--- config.mk ---
export PLATFORM = asap7
export DESIGN_NAME = key_wave_sel
export DESIGN_NICKNAME = d
export VERILOG_FILES = /design/src/rtl/key_wave_sel_pkg.sv /design/src/rtl/key_wave_sel_key_filter.sv /design/src/rtl/key_wave_sel.sv
export SDC_FILE = /design/constraint.sdc
export NUM_CORES = 1
export LEC_CHECK = 0
export BUFFER_PORTS_ARGS = -buffer_cell BUFx2_ASAP7_75t_R
export CAP_MARGIN = 20
export CORE_ASPECT_RATIO = 1.4
export CORE_UTILIZATION = 28
export CORNER = WC
export CTS_BUF_LIST = BUFx8_ASAP7_75t_R
export DETAILED_ROUTE_END_ITERATION = 10
export GPL_ROUTABILITY_DRIVEN = 0
export HOLD_SLACK_MARGIN = 10.0
export SLEW_MARGIN = 20
export SYNTH_ARGS = -nofsm -noshare
export SYNTH_HDL_FRONTEND = slang
export SYNTH_SLANG_ARGS = --single-unit
export TNS_END_PERCENT = 10
--- constraint.sdc ---
# times in ps, capacitances in fF
create_clock -name sys_clk -period 520 [get_ports sys_clk]
set_input_delay 52 -clock sys_clk [delete_from_list [all_inputs] [get_ports sys_clk]]
set_output_delay 52 -clock sys_clk [all_outputs]
set_load 10 [all_outputs]
--- src/rtl/key_wave_sel_pkg.sv ---
// Shared DDS constants: one-hot wave select codes, the waveform state
// encoding and the cyclic step function used by the selector FSM.
package key_wave_sel_pkg;

  localparam logic [3:0] WAVE_OFF      = 4'b0000;
  localparam logic [3:0] WAVE_SINE     = 4'b0001;
  localparam logic [3:0] WAVE_SQUARE   = 4'b0010;
  localparam logic [3:0] WAVE_TRIANGLE = 4'b0100;
  localparam logic [3:0] WAVE_SAWTOOTH = 4'b1000;

  // State codes equal the wave codes so wave_sel is the state register itself.
  typedef enum logic [3:0] {
    ST_OFF      = WAVE_OFF,
    ST_SINE     = WAVE_SINE,
    ST_SQUARE   = WAVE_SQUARE,
    ST_TRIANGLE = WAVE_TRIANGLE,
    ST_SAWTOOTH = WAVE_SAWTOOTH
  } wave_state_e;

  function automatic logic is_legal_state(input logic [3:0] s);
    logic ok;
    case (s)
      WAVE_OFF, WAVE_SINE, WAVE_SQUARE,
      WAVE_TRIANGLE, WAVE_SAWTOOTH: ok = 1'b1;
      default:                      ok = 1'b0;
    endcase
    return ok;
  endfunction

  function automatic wave_state_e step_wave(input wave_state_e cur, input logic fwd);
    wave_state_e nxt;
    case (cur)
      ST_OFF:      nxt = fwd ? ST_SINE     : ST_SAWTOOTH;
      ST_SINE:     nxt = fwd ? ST_SQUARE   : ST_OFF;
      ST_SQUARE:   nxt = fwd ? ST_TRIANGLE : ST_SINE;
      ST_TRIANGLE: nxt = fwd ? ST_SAWTOOTH : ST_SQUARE;
      ST_SAWTOOTH: nxt = fwd ? ST_OFF      : ST_TRIANGLE;
      default:     nxt = ST_OFF;
    endcase
    return nxt;
  endfunction

endpackage

--- src/rtl/key_wave_sel_key_filter.sv ---
// Push-button conditioner: 2-flop synchronizer, saturating low-level debounce
// counter and a registered one-cycle press pulse per qualified press.
module key_filter #(
  parameter int CNT_MAX = 999_999
) (
  input  logic sys_clk,
  input  logic sys_rst_n,
  input  logic key_in,
  output logic key_press
);

  localparam int CNT_W = $clog2(CNT_MAX + 1);
  localparam logic [CNT_W-1:0] CNT_TOP = CNT_W'(CNT_MAX);
  localparam logic [CNT_W-1:0] CNT_PRE = CNT_W'(CNT_MAX - 1);
  localparam logic [CNT_W-1:0] CNT_ONE = CNT_W'(1);

  logic             sync1_q, sync2_q;
  logic [CNT_W-1:0] cnt_q, cnt_d;
  logic             press_q, press_d;

  // Pulse fires only on the CNT_MAX-1 -> CNT_MAX step, so a held key saturates silently.
  always_comb begin
    cnt_d   = cnt_q;
    press_d = 1'b0;
    if (sync2_q) begin
      cnt_d = '0;
    end else if (cnt_q != CNT_TOP) begin
      cnt_d   = cnt_q + CNT_ONE;
      press_d = (cnt_q == CNT_PRE);
    end else begin
      cnt_d = CNT_TOP;
    end
  end

  // Synchronizer resets to the released (high) level.
  always_ff @(posedge sys_clk or negedge sys_rst_n) begin
    if (!sys_rst_n) begin
      sync1_q <= 1'b1;
      sync2_q <= 1'b1;
      cnt_q   <= '0;
      press_q <= 1'b0;
    end else begin
      sync1_q <= key_in;
      sync2_q <= sync1_q;
      cnt_q   <= cnt_d;
      press_q <= press_d;
    end
  end

  assign key_press = press_q;

endmodule

--- src/rtl/key_wave_sel.sv ---
// Waveform selector: two debounced keys step a five-state one-hot FSM whose
// register drives the DDS wave select directly.
module key_wave_sel
  import key_wave_sel_pkg::*;
#(
  parameter int CNT_MAX = 999_999
) (
  input  logic       sys_clk,
  input  logic       sys_rst_n,
  input  logic       key_next,
  input  logic       key_prev,
  output logic [3:0] wave_sel,
  output logic       key_flag
);

  logic        next_press, prev_press;
  wave_state_e state_q;
  logic        key_flag_q;

  key_filter #(.CNT_MAX(CNT_MAX)) u_filter_next (
    .sys_clk   (sys_clk),
    .sys_rst_n (sys_rst_n),
    .key_in    (key_next),
    .key_press (next_press)
  );

  key_filter #(.CNT_MAX(CNT_MAX)) u_filter_prev (
    .sys_clk   (sys_clk),
    .sys_rst_n (sys_rst_n),
    .key_in    (key_prev),
    .key_press (prev_press)
  );

  // Simultaneous presses cancel; a corrupted state register falls back to OFF.
  always_ff @(posedge sys_clk or negedge sys_rst_n) begin
    if (!sys_rst_n) begin
      state_q    <= ST_OFF;
      key_flag_q <= 1'b0;
    end else begin
      key_flag_q <= 1'b0;
      if (!is_legal_state(state_q)) begin
        state_q <= ST_OFF;
      end else if (next_press ^ prev_press) begin
        state_q    <= step_wave(state_q, next_press);
        key_flag_q <= 1'b1;
      end else begin
        state_q <= state_q;
      end
    end
  end

  assign wave_sel = state_q;
  assign key_flag = key_flag_q;

endmodule

# == After elaboration in Yosys (flattened, before gate mapping) ==
# Index checks and enable logic that the tools add are counted.
# op_classes
n_addsub,2
eq_ne,9
mux,19
bitwise,1
n_reduce_logical,2
# op_table
cell,n
$mux W20,4
$add A20 B1 Y20 const B,2
$eq A20 B20 Y1 const B,2
$ne A20 B20 Y1 const B,2
$pmux W4 S5,1
$mux W4,4
$mux W1,7
$mux W3,2
$reduce_or A5 Y1,1
$eq A4 B1 Y1 const B,1
$eq A4 B2 Y1 const B,1
$eq A4 B3 Y1 const B,1
$eq A4 B4 Y1 const B,1
$logic_not A4 Y1,1
$mux W2,1
$ne A2 B1 Y1 const B,1
$xor A1 B1 Y1,1
# totals
register_bits,51
in_bits,4
output_inout_bits,5
word_cells,43

# == Logic depth before layout (Yosys ltp) ==
# Gate-level depths: netlist of run 1.
# logic_depth
word_depth,4
ltp_mapped,6
mapped_depth_nobuf,5

# == Modules after synthesis ==
# Synthesis of run 1 repeated with hierarchy kept, for this count alone.
# hier_totals
hier_cells,274
area_unflattened_um2,41.451
# modules_own_cells
module,instances,cells_per_inst,area_per_inst_um2,seq_area_each_um2
key_filter,2,114,17.686,8.719
key_wave_sel,1,46,6.080,1.895

# == Least setup slack after synthesis of run 1 ==
# OpenSTA, ideal clock, no wires.
# synth_timing
kind,reg2reg
startpoint,register u_filter_next.cnt_q[0]
endpoint,register u_filter_next.cnt_q[19]
setup_ps,35.0
arrival_ps,424.6
path_slack_ps,60.3
path_stages_with_launch,6
path_buffers,0
period_less_slack_ps,459.7
path_cell_list,DFFASRHQNx1 -> OR4x2 -> OR3x2 -> OR4x1 -> OAI21x1 -> AND3x2
# synth_between
elab_chain_cells,3
word_cells_on_any_way,4
cone_classes,add/sub: 1; eq/ne: 1; mux: 2
# synth_lines
element,line_no,rtl
from (decl),key_wave_sel_key_filter.sv:18,"logic [CNT_W-1:0] cnt_q, cnt_d;"
from (signal assigned),key_wave_sel_key_filter.sv:45,cnt_q <= cnt_d;
$add A20 B1 Y20 / $ne A20 B20 Y1 (equally long branches),"key_wave_sel_key_filter.sv:28, key_wave_sel_key_filter.sv:27",
$mux W20 (*),key_wave_sel_key_filter.sv:27,end else if (cnt_q != CNT_TOP) begin
$mux W20 (*),key_wave_sel_key_filter.sv:25,if (sync2_q) begin
named net u_filter_next.cnt_d[19],key_wave_sel_key_filter.sv:18,
# Mark *: on every way through the listed nets, which the timed path passes. The rest lies on a longest branch.
# A chain may end at the register's enable or synchronous reset.

# == Final worst setup path of run 1 ==
# layout_timing
startpoint,register u_filter_next.cnt_q[3]
endpoint,register u_filter_next.cnt_q[19]
# Same word-level chain as after synthesis.

==> results of run 1 <==
## stage by stage
step / instances / hold slack [ps]
finish: 428 / 10.63
global placement: 414 / 58.99
detailed placement: 414 / 58.98
global route: 428 / 13.15
floorplan: 309 / 9.158
CTS: 426 / 11.40
## where the power goes
| group | switching (W) | total (W) | internal (W) |
|---|---|---|---|
| registers | 0.00000152 | 0.0000552 | 0.0000536 |
| logic | 0.00000606 | 0.00000969 | 0.00000330 |
| clock network | 0.0000317 | 0.0000600 | 0.0000283 |
| total | 0.0000393 | 0.000125 | 0.0000852 |
## registers in the layout (all words and copies together), names as in the netlist
register,count
wave_sel,4
u_filter_prev.sync1_q,1
u_filter_prev.key_press,1
u_filter_next.sync2_q,1
u_filter_prev.cnt_q,20
u_filter_next.key_press,1
key_flag,1
u_filter_next.sync1_q,1
u_filter_next.cnt_q,20
u_filter_prev.sync2_q,1
## logic make-up after synthesis
logic type,count (synthesis)
AO/OA/AOI/OAI,37
XOR/XNOR,6
adder cells (fa/ha/maj),1
buffers and inverters,35
flip-flops,51
other,1
AND/OR/NAND/NOR,128
## repair_timing
item,4_1_cts,5_1_grt
hold endpoints to repair,2,0
hold buffers,4,0
gates resized for setup,0,0
## layout make-up
cell class / instances / area (µm²) / area share
Tap cell: 100 / 2.916 / 0.06396
Inverter: 22 / 0.9623 / 0.02111
Timing Repair Buffer: 24 / 1.852 / 0.04061
Clock inverter: 3 / 0.4811 / 0.01055
Tie cell: 51 / 2.231 / 0.04893
Multi-Input combinational cell: 172 / 16.94 / 0.3716
Clock buffer: 5 / 0.8748 / 0.01919
Sequential cell: 51 / 19.33 / 0.4240
## layer usage
layer  share of wire  vias up
M1                 -      979
M2              0.39     1404
M3              0.54       69
M4             0.050        8
M5             0.022        0
M6                 0        0
M7                 0        -
## synth_stat cells (all sizes together)
cell type  number
OR4            15
OR3            14
BUF            13
XOR2            3
XNOR2           3
OA211           5
NAND2          24
AND2            6
OAI21           9
DFFASRHQN      51
OR5             2
INV            22
TIEHI           1
AOI21           5
AND5            2
AND4            9
AND3           36
OR2             7
MAJ             1
OA21           11
NOR2           12
AO21            7
NOR3            1
## path summary, 6_finish.rpt
path | from | end | slack [ps] | depth (start not counted)
max | u_filter_next.cnt_q[3] | u_filter_next.cnt_q[19] | 59 | 5
min | sys_rst_n | u_filter_next.cnt_q[9] | 11 | 1
max reg2reg | u_filter_next.cnt_q[3] | u_filter_next.cnt_q[19] | 59 | 5
min reg2reg | u_filter_prev.sync1_q | u_filter_prev.sync2_q | 67 | 1
max in group asynchronous | sys_rst_n | u_filter_prev.cnt_q[6] | 360 | 2
min in group sys_clk | key_prev | u_filter_prev.sync1_q | 32 | 3
==> impl_metrics.ini, run 1 <==
[status]
status = completed

[grt]
grt.overflow.total = 0
grtUsagem3 = 0.09041
groute.layer.m4.usage = 0.01023
grt_busiest_layer = M3
grt_pass1_wl_um = 1044
grt_max_degree = 28
grt_util_all_layers = 0.04222
grt_pass1_vias = 2349
m2_usage = 0.08990

[timing]
tightestPinTransition_ps = 220.5
rsz0062_at_grt = no
finalWorstSetupSlack_ps = 59.48
post_layout_minimum_cycle_time_ps = 460.5
finalHoldViolations = 0
fmax_mhz = 2171
final.setup.tns_ps = 0
timing.max_slew.rel_slack = 0.3108
setup_viol = 0
slew_violations = 0
post_route_clock_skew_ps = 4.575
share_of_the_clock_period_used_by_the_worst_path = 0.8856

[logic_synthesis]
synth_top_cell_area_share = 0.5055
synth-xor-area-share = 0.02516
post-synth-top-area-cell = DFFASRHQNx1_ASAP7_75t_R
postSynthCellCount = 259
syn-cell-area_um2 = 38.24
synthesis.yosys.warnings = 1
post_synth_num_cell_types = 30
synth-seq-area-share = 0.5055
ys_ff_latch = 51
synth-adder-area-share = 0.003431
post_synth_main_area_contributors = DFFASRHQNx1_ASAP7_75t_R, AND3x1_ASAP7_75t_R, NAND2x1_ASAP7_75t_R
yosys.area_share.simple = 0.3111
synth-compound-area-share = 0.1033
synth_comb_area_leader = simple AND/OR/NAND/NOR gates
syn-mean-instance-area_um2 = 0.1477

[placement]
postPlaceCellArea_um2 = 43.71
place.port_buffers = 8
hpwlAfterDp_um = 424.6
post-place-ws_ps = 62.22

[cells_and_area]
proportion_of_layout_cells_with_a_drive_suffix_above_1 = 0.2226
postLayoutCellArea_um2 = 45.59
n_antenna_cell = 0
most-common-layout-cells = DFFASRHQNx1_ASAP7_75t_R, TIEHIx1_ASAP7_75t_R, AND3x1_ASAP7_75t_R
syn_to_final_growth_pct = 19.22
num-fill-cells = 637
post-route-util = 0.3436
layout.nets = 331

[setup_path]
buffers_inverters_on_critical_path = 0
timing.critical_path.arrival_ps = 502
crit_path_cell_trace = OR4x2 -> OR3x2 -> OR4x1 -> OAI21x1 -> AND3x2
critical_path_required_ps = 562
endpoint_kind = register
max_stage_delay_cell_worst_path = DFFASRHQNx1_ASAP7_75t_R
timing_worst_setup_path_type = register to register
critPathTopFamily = simple AND/OR/NAND/NOR gates
start_kind = register
worst-path-max-fanout = 7
slowest_delay_ps = 111

[route]
wl_per_cell_um = 1.411
routed-wl-m3_um = 324
total_number_of_vias = 2460
first_pass_iters = 3
wl_m2_um = 236
detail_route.wirelength_um = 604
viasPerCell = 5.748
detail_route.iter0.violations = 70
post-route-drc-count = 0
postRouteAntennaNets = 0
m4RoutedLength_um = 30

[clock_tree]
clock_tree.root_cell = BUFx8_ASAP7_75t_R
clock_sink_count = 51
ctsLongestPathBuffers = 2
cts-buffers-inserted = 5
clkLatencyLatePin_ps = 71
tritoncts = done
cts.clk_slew.worst_paths_ps = 28
clock_tree.htree_level_count = 2
post-cts-setup-buffer-count = 0

[job]
timing.max_cap.violations = 0

[power]
leakage_nw = 442.8
power-per-cell-area_nw_per_um2 = 2739
design_power_total_w = 0.0001249
peakVddDrop_mv = 1.133

[floorplanning]
die_h_um = 15.83
floorplan.initialDensity = 0.2882
floorplan.die.width_um = 11.88
ios = 9
placeableCoreArea_um2 = 132.7
design.die.area_um2 = 188.0
placement_rows = 50

[min_path]
worst_hold_path_type = primary input to async pin
(Power assumes the default switching activity.)
==> inputs of run 2 (changes only) <==
--- a/config.mk
+++ b/config.mk
@@ -7,13 +7,15 @@
 export LEC_CHECK = 0
 export BUFFER_PORTS_ARGS = -buffer_cell BUFx2_ASAP7_75t_R
 export CAP_MARGIN = 20
+export CELL_PAD_IN_SITES_DETAIL_PLACEMENT = 0
+export CELL_PAD_IN_SITES_GLOBAL_PLACEMENT = 1
 export CORE_ASPECT_RATIO = 1.4
 export CORE_UTILIZATION = 28
 export CORNER = WC
 export CTS_BUF_LIST = BUFx8_ASAP7_75t_R
 export DETAILED_ROUTE_END_ITERATION = 10
-export GPL_ROUTABILITY_DRIVEN = 0
 export HOLD_SLACK_MARGIN = 10.0
+export PLACE_DENSITY_LB_ADDON = 0.1
 export SLEW_MARGIN = 20
 export SYNTH_ARGS = -nofsm -noshare
 export SYNTH_HDL_FRONTEND = slang
==> constraint.sdc (replaced) <==
# times in ps, capacitances in fF
create_clock -name sys_clk -period 495 [get_ports sys_clk]
set_input_delay 49.5 -clock sys_clk [delete_from_list [all_inputs] [get_ports sys_clk]]
set_output_delay 49.5 -clock sys_clk [all_outputs]
set_load 10 [all_outputs]
==> run 2 against run 1 <==
  * First-iteration DRC count decreased by 44%
  * Final area increased by 2.5%
  * Critical path depth unchanged
  * Critical endpoint unchanged
  * Combinational power increased by 29%
  * Utilization increased by 0.86 points
  * Total power increased by 4.3%
  * Clock power increased by 0.8%
  * Worst hold slack improved by 16 ps
  * Sequential power increased by 3.8%
  * Critical path type unchanged
  * Register-to-register slack got worse by 14 ps
  * Setup slack got worse by 14 ps
  * Non-clock buffer count increased by 16
==> impl_metrics.ini, run 2 (synthesis results as in run 1) <==
[route]
viasPerCell = 5.657
detail_route.wirelength_um = 693
total_number_of_vias = 2506
first_pass_iters = 4
wl_per_cell_um = 1.564
postRouteAntennaNets = 0
post-route-drc-count = 0
detail_route.iter0.violations = 39

[setup_path]
worstReg2RegStart = u_filter_next.cnt_q[3]
timing.critical_path.arrival_ps = 492
start_kind = register
critical_path_required_ps = 538
timing_worst_setup_path_type = register to register
regToRegEndpoint = u_filter_next.cnt_q[19]
reg2regPathDepth = 5
endpoint_kind = register
r2r_setup_slack_ps = 46
worst-path-max-fanout = 6

[min_path]
worst_hold_path_type = primary input to async pin

[cells_and_area]
num-fill-cells = 665
most-common-layout-cells = DFFASRHQNx1_ASAP7_75t_R, TIEHIx1_ASAP7_75t_R, AND3x1_ASAP7_75t_R
n_antenna_cell = 0
layout.nets = 347
proportion_of_layout_cells_with_a_drive_suffix_above_1 = 0.2566
syn_to_final_growth_pct = 22.19

[floorplanning]
floorplan.die.width_um = 11.88
placeableCoreArea_um2 = 132.7
design.die.area_um2 = 188.0
ios = 9
placement_rows = 50
floorplan.initialDensity = 0.2882
die_h_um = 15.83

[placement]
place.port_buffers = 8
routabilityCongestion = 0.4901
hpwlAfterDp_um = 499.5

[clock_tree]
ctsLongestPathBuffers = 2
cts-buffers-inserted = 5
tritoncts = done
cts.clk_slew.worst_paths_ps = 29
clkLatencyLatePin_ps = 71
clock_tree.htree_level_count = 2
clock_tree.root_cell = BUFx8_ASAP7_75t_R
post-cts-setup-buffer-count = 0
clock_sink_count = 51

[timing]
timing.max_slew.rel_slack = 0.6213
post_layout_minimum_cycle_time_ps = 449.5
final.setup.tns_ps = 0
share_of_the_clock_period_used_by_the_worst_path = 0.9080
setup_viol = 0
tightestPinTransition_ps = 121.2
post_route_clock_skew_ps = 5.141
finalHoldViolations = 0
slew_violations = 0
fmax_mhz = 2225
rsz0062_at_grt = no

[power]
power-per-cell-area_nw_per_um2 = 2787
seq_power_share = 0.440
peakVddDrop_mv = 1.423
p_sw_w = 0.00004024
power_switching_share = 0.3090
power.clock.fraction = 0.465
leakage_nw = 468.9
combinationalPowerShare = 0.096
design_power_total_w = 0.0001302
cellInternalPower_w = 0.00008952

[grt]
grt_max_degree = 32
grt_pass1_wl_um = 1122
grt_util_all_layers = 0.04744
grt_pass1_vias = 2400
grt.overflow.total = 0

[status]
status = completed

[job]
timing.max_cap.violations = 0
[run 2: cell count changes in the layout (fill, tap and decap cells not counted), sizes merged]
cell,change
BUF,+16
CKINVDC,-1
[run 2: power groups by stage]
stage | sequential, W | combinational, W | clock, W
5_1_grt | 0.0000573 | 0.0000134 | 0.0000648
3_3_place_gp | 0.0000597 | 0.00000973 | 0
3_5_place_dp | 0.0000593 | 0.0000104 | 0
4_1_cts | 0.0000578 | 0.0000108 | 0.0000627
2_1_floorplan | 0.0000594 | 0.00000631 | 0
6_report | 0.0000573 | 0.0000125 | 0.0000605
[run 2: layout make-up]
cell class | instances | area (µm²) | share of cell area
Inverter | 22 | 0.9623 | 0.02059
Multi-Input combinational cell | 172 | 16.94 | 0.3626
Clock buffer | 5 | 0.8748 | 0.01872
Sequential cell | 51 | 19.33 | 0.4137
Clock inverter | 2 | 0.1604 | 0.003432
Timing Repair Buffer | 40 | 3.310 | 0.07083
Tie cell | 51 | 2.231 | 0.04774
Tap cell | 100 | 2.916 | 0.06240
[run 2: worst max-delay path: stages, from the launching register on]
cell,delay (ps)
DFFASRHQNx1_ASAP7_75t_R,112
OR4x2_ASAP7_75t_R,83
OR3x2_ASAP7_75t_R,69
OR4x1_ASAP7_75t_R,87
OAI21x1_ASAP7_75t_R,25
AND3x2_ASAP7_75t_R,44
[run 2: worst max path at each step]
stage,start,end,slack (ps)
2_1_floorplan,u_filter_next.cnt_q[0],u_filter_next.cnt_q[19],35
3_3_place_gp,u_filter_next.cnt_q[3],u_filter_next.cnt_q[19],50
3_5_place_dp,u_filter_next.cnt_q[3],u_filter_next.cnt_q[19],51
4_1_cts,u_filter_next.cnt_q[3],u_filter_next.cnt_q[19],48
5_1_grt,u_filter_next.cnt_q[3],u_filter_next.cnt_q[19],39
6_report,u_filter_next.cnt_q[3],u_filter_next.cnt_q[19],46
[run 2: per-layer routing]
metal	part of all wire	vias up	GRT usage	wire, µm
M7	0	-	0	0
M6	0	0	0	0
M5	0.026	0	0.01741	18
M4	0.020	11	0.01088	14
M3	0.57	37	0.1094	397
M2	0.38	1448	0.09052	262
M1	-	1010	-	-
[run 2: per-stage QoR]
step                  util  instances  instance area (µm²)  worst slack (ps)  hold WS (ps)
CTS                 0.3467        437                46.00             47.72         23.41
floorplan                -        309                40.43             35.32         6.658
detailed placement  0.3367        426                44.67             50.81         56.46
global placement    0.3349        424                44.44             50.38         56.40
global route        0.3522        443                46.73             39.24         26.20
finish              0.3522        443                46.73             45.54         26.18
[run 2: what timing repair did]
item / in CTS / in global routing
resized for setup: 0 / 0
hold endpoints to repair: 2 / 5
hold buffers: 4 / 2
==> inputs of run 3 (changes only) <==
==> constraint.sdc (replaced) <==
# times in ps, capacitances in fF
create_clock -name sys_clk -period 495 [get_ports sys_clk]
set_input_delay 74.25 -clock sys_clk [delete_from_list [all_inputs] [get_ports sys_clk]]
set_output_delay 74.25 -clock sys_clk [all_outputs]
set_load 10 [all_outputs]
==> run 3 against run 2 <==
  * Cell count shrank 0.45%
  * Clock power hardly changed
  * Setup slack improved by 3.9 ps
  * Clock skew shrank 0.76 ps
  * Total power is 0.27% lower
  * Global-route usage up 0.16 points
  * Fmax up 0.87%
  * Sequential share of layout area grew 0.12 points
  * Count of clock-buffer cells in the layout unchanged
  * Critical path type unchanged
==> impl_metrics.ini, run 3 (synthesis results as in run 1) <==
[floorplanning]
placeableCoreArea_um2 = 132.7
floorplan.initialDensity = 0.2882
die_h_um = 15.83
design.die.area_um2 = 188.0
placement_rows = 50
ios = 9
floorplan.die.width_um = 11.88

[timing]
rsz0062_at_grt = no
share_of_the_clock_period_used_by_the_worst_path = 0.9002
post_layout_minimum_cycle_time_ps = 445.6
fmax_mhz = 2244
slew_violations = 0
post_route_clock_skew_ps = 4.385
final.setup.tns_ps = 0
tightestPinTransition_ps = 124.3
finalWorstSetupSlack_ps = 49.40
timing.max_slew.rel_slack = 0.6115
finalHoldViolations = 0
setup_viol = 0

[power]
power.clock.fraction = 0.464
power_switching_share = 0.3070
p_sw_w = 0.00003987
combinationalPowerShare = 0.095
power-per-cell-area_nw_per_um2 = 2787
seq_power_share = 0.441
leakage_nw = 467.5
peakVddDrop_mv = 1.208
cellInternalPower_w = 0.00008955

[clock_tree]
tritoncts = done
ctsLongestPathBuffers = 2
cts.clk_slew.worst_paths_ps = 27
clock_sink_count = 51
clkLatencyLatePin_ps = 70
clock_tree.htree_level_count = 2
clock_tree.root_cell = BUFx8_ASAP7_75t_R
cts-buffers-inserted = 5
post-cts-setup-buffer-count = 0

[job]
timing.max_cap.violations = 0

[route]
detail_route.iter0.violations = 31
detail_route.wirelength_um = 704
post-route-drc-count = 0
postRouteAntennaNets = 0
viasPerCell = 5.680
wl_per_cell_um = 1.596
first_pass_iters = 4
total_number_of_vias = 2505

[placement]
post-place-ws_ps = 51.01
hpwlAfterDp_um = 514.3
routabilityCongestion = 0.4897
dp_cells = 426
place.port_buffers = 8
postPlaceCellArea_um2 = 44.67

[cells_and_area]
postLayoutCellArea_um2 = 46.60
layout.nets = 344
num-fill-cells = 684
n_antenna_cell = 0
proportion_of_layout_cells_with_a_drive_suffix_above_1 = 0.2493
seqCellArea_um2 = 19.33
multiInputGateArea_um2 = 16.94
instances_no_fill = 441
most-common-layout-cells = DFFASRHQNx1_ASAP7_75t_R, TIEHIx1_ASAP7_75t_R, AND3x1_ASAP7_75t_R
syn_to_final_growth_pct = 21.85

[min_path]
worst_hold_path_type = primary input to async pin

[status]
status = completed

[setup_path]
worst-path-max-fanout = 6
max_stage_delay_cell_worst_path = DFFASRHQNx1_ASAP7_75t_R
crit_path_cell_trace = OR4x2 -> OR3x2 -> OR4x1 -> OAI21x1 -> AND3x2
slowest_delay_ps = 111
critical_path_required_ps = 538
timing_worst_setup_path_type = register to register
start_kind = register
endpoint_kind = register
timing.critical_path.arrival_ps = 488

[grt]
grt.overflow.total = 0
grt_pass1_wl_um = 1161
grt_pass1_vias = 2376
grt_max_degree = 33
grt_util_all_layers = 0.04904
[run 3: critical path: cells and delay by family (launching register included)]
family / cells / cell delay [ps]
DFF: 1 / 111
and+or+nand+nor: 4 / 281
AOI/OAI and AO/OA: 1 / 25
[run 3: power by group through the flow]
stage                     registers [W]    logic, W  clock network (W)
after detailed placement      0.0000592   0.0000105                  0
after CTS                     0.0000578   0.0000107          0.0000622
after global placement        0.0000597  0.00000981                  0
after global routing          0.0000572   0.0000133          0.0000652
after floorplan               0.0000594  0.00000631                  0
final                         0.0000572   0.0000124          0.0000603
[run 3: path summary, 6_finish.rpt]
check	from	end	slack [ps]	cells past startpoint
max	u_filter_next.cnt_q[3]	u_filter_next.cnt_q[19]	49	5
min	sys_rst_n	key_flag	23	2
max reg2reg	u_filter_next.cnt_q[3]	u_filter_next.cnt_q[19]	49	5
min reg2reg	u_filter_prev.sync1_q	u_filter_prev.sync2_q	67	1
max in group asynchronous	sys_rst_n	u_filter_next.cnt_q[1]	330	4
min in group sys_clk	key_next	u_filter_next.sync1_q	29	2
[run 3: timing repair]
action	in CTS	in global routing
endpoints found under the hold margin	2	5
hold buffers	2	1
resized for setup	0	0
[run 3: per-layer routing]
metal	part of all wire	track usage	wire, µm	vias up
M7	0	0	0	-
M6	0	0	0	0
M5	0.024	0.01763	17	0
M4	0.020	0.01088	14	13
M3	0.57	0.1102	398	35
M2	0.39	0.09786	272	1452
M1	-	-	-	1005
[run 3: metrics by stage]
step	hold slack [ps]	utilization	power, W
floorplan	31.41	-	0.00006571
global placement	67.19	0.3352	0.00006949
detailed placement	67.81	0.3367	0.00006969
CTS	26.60	0.3458	0.0001307
global route	19.23	0.3512	0.0001357
finish	22.60	0.3512	0.0001299
[run 3: final cells by class]
cell class | count | share of cell area
sequential | 51 | 0.4149
clock inverter | 3 | 0.004068
clock buffer | 5 | 0.01877
tie | 51 | 0.04787
inverter | 22 | 0.02065
tap | 100 | 0.06258
timing repair buffer | 37 | 0.06758
multi-input combinational | 172 | 0.3636
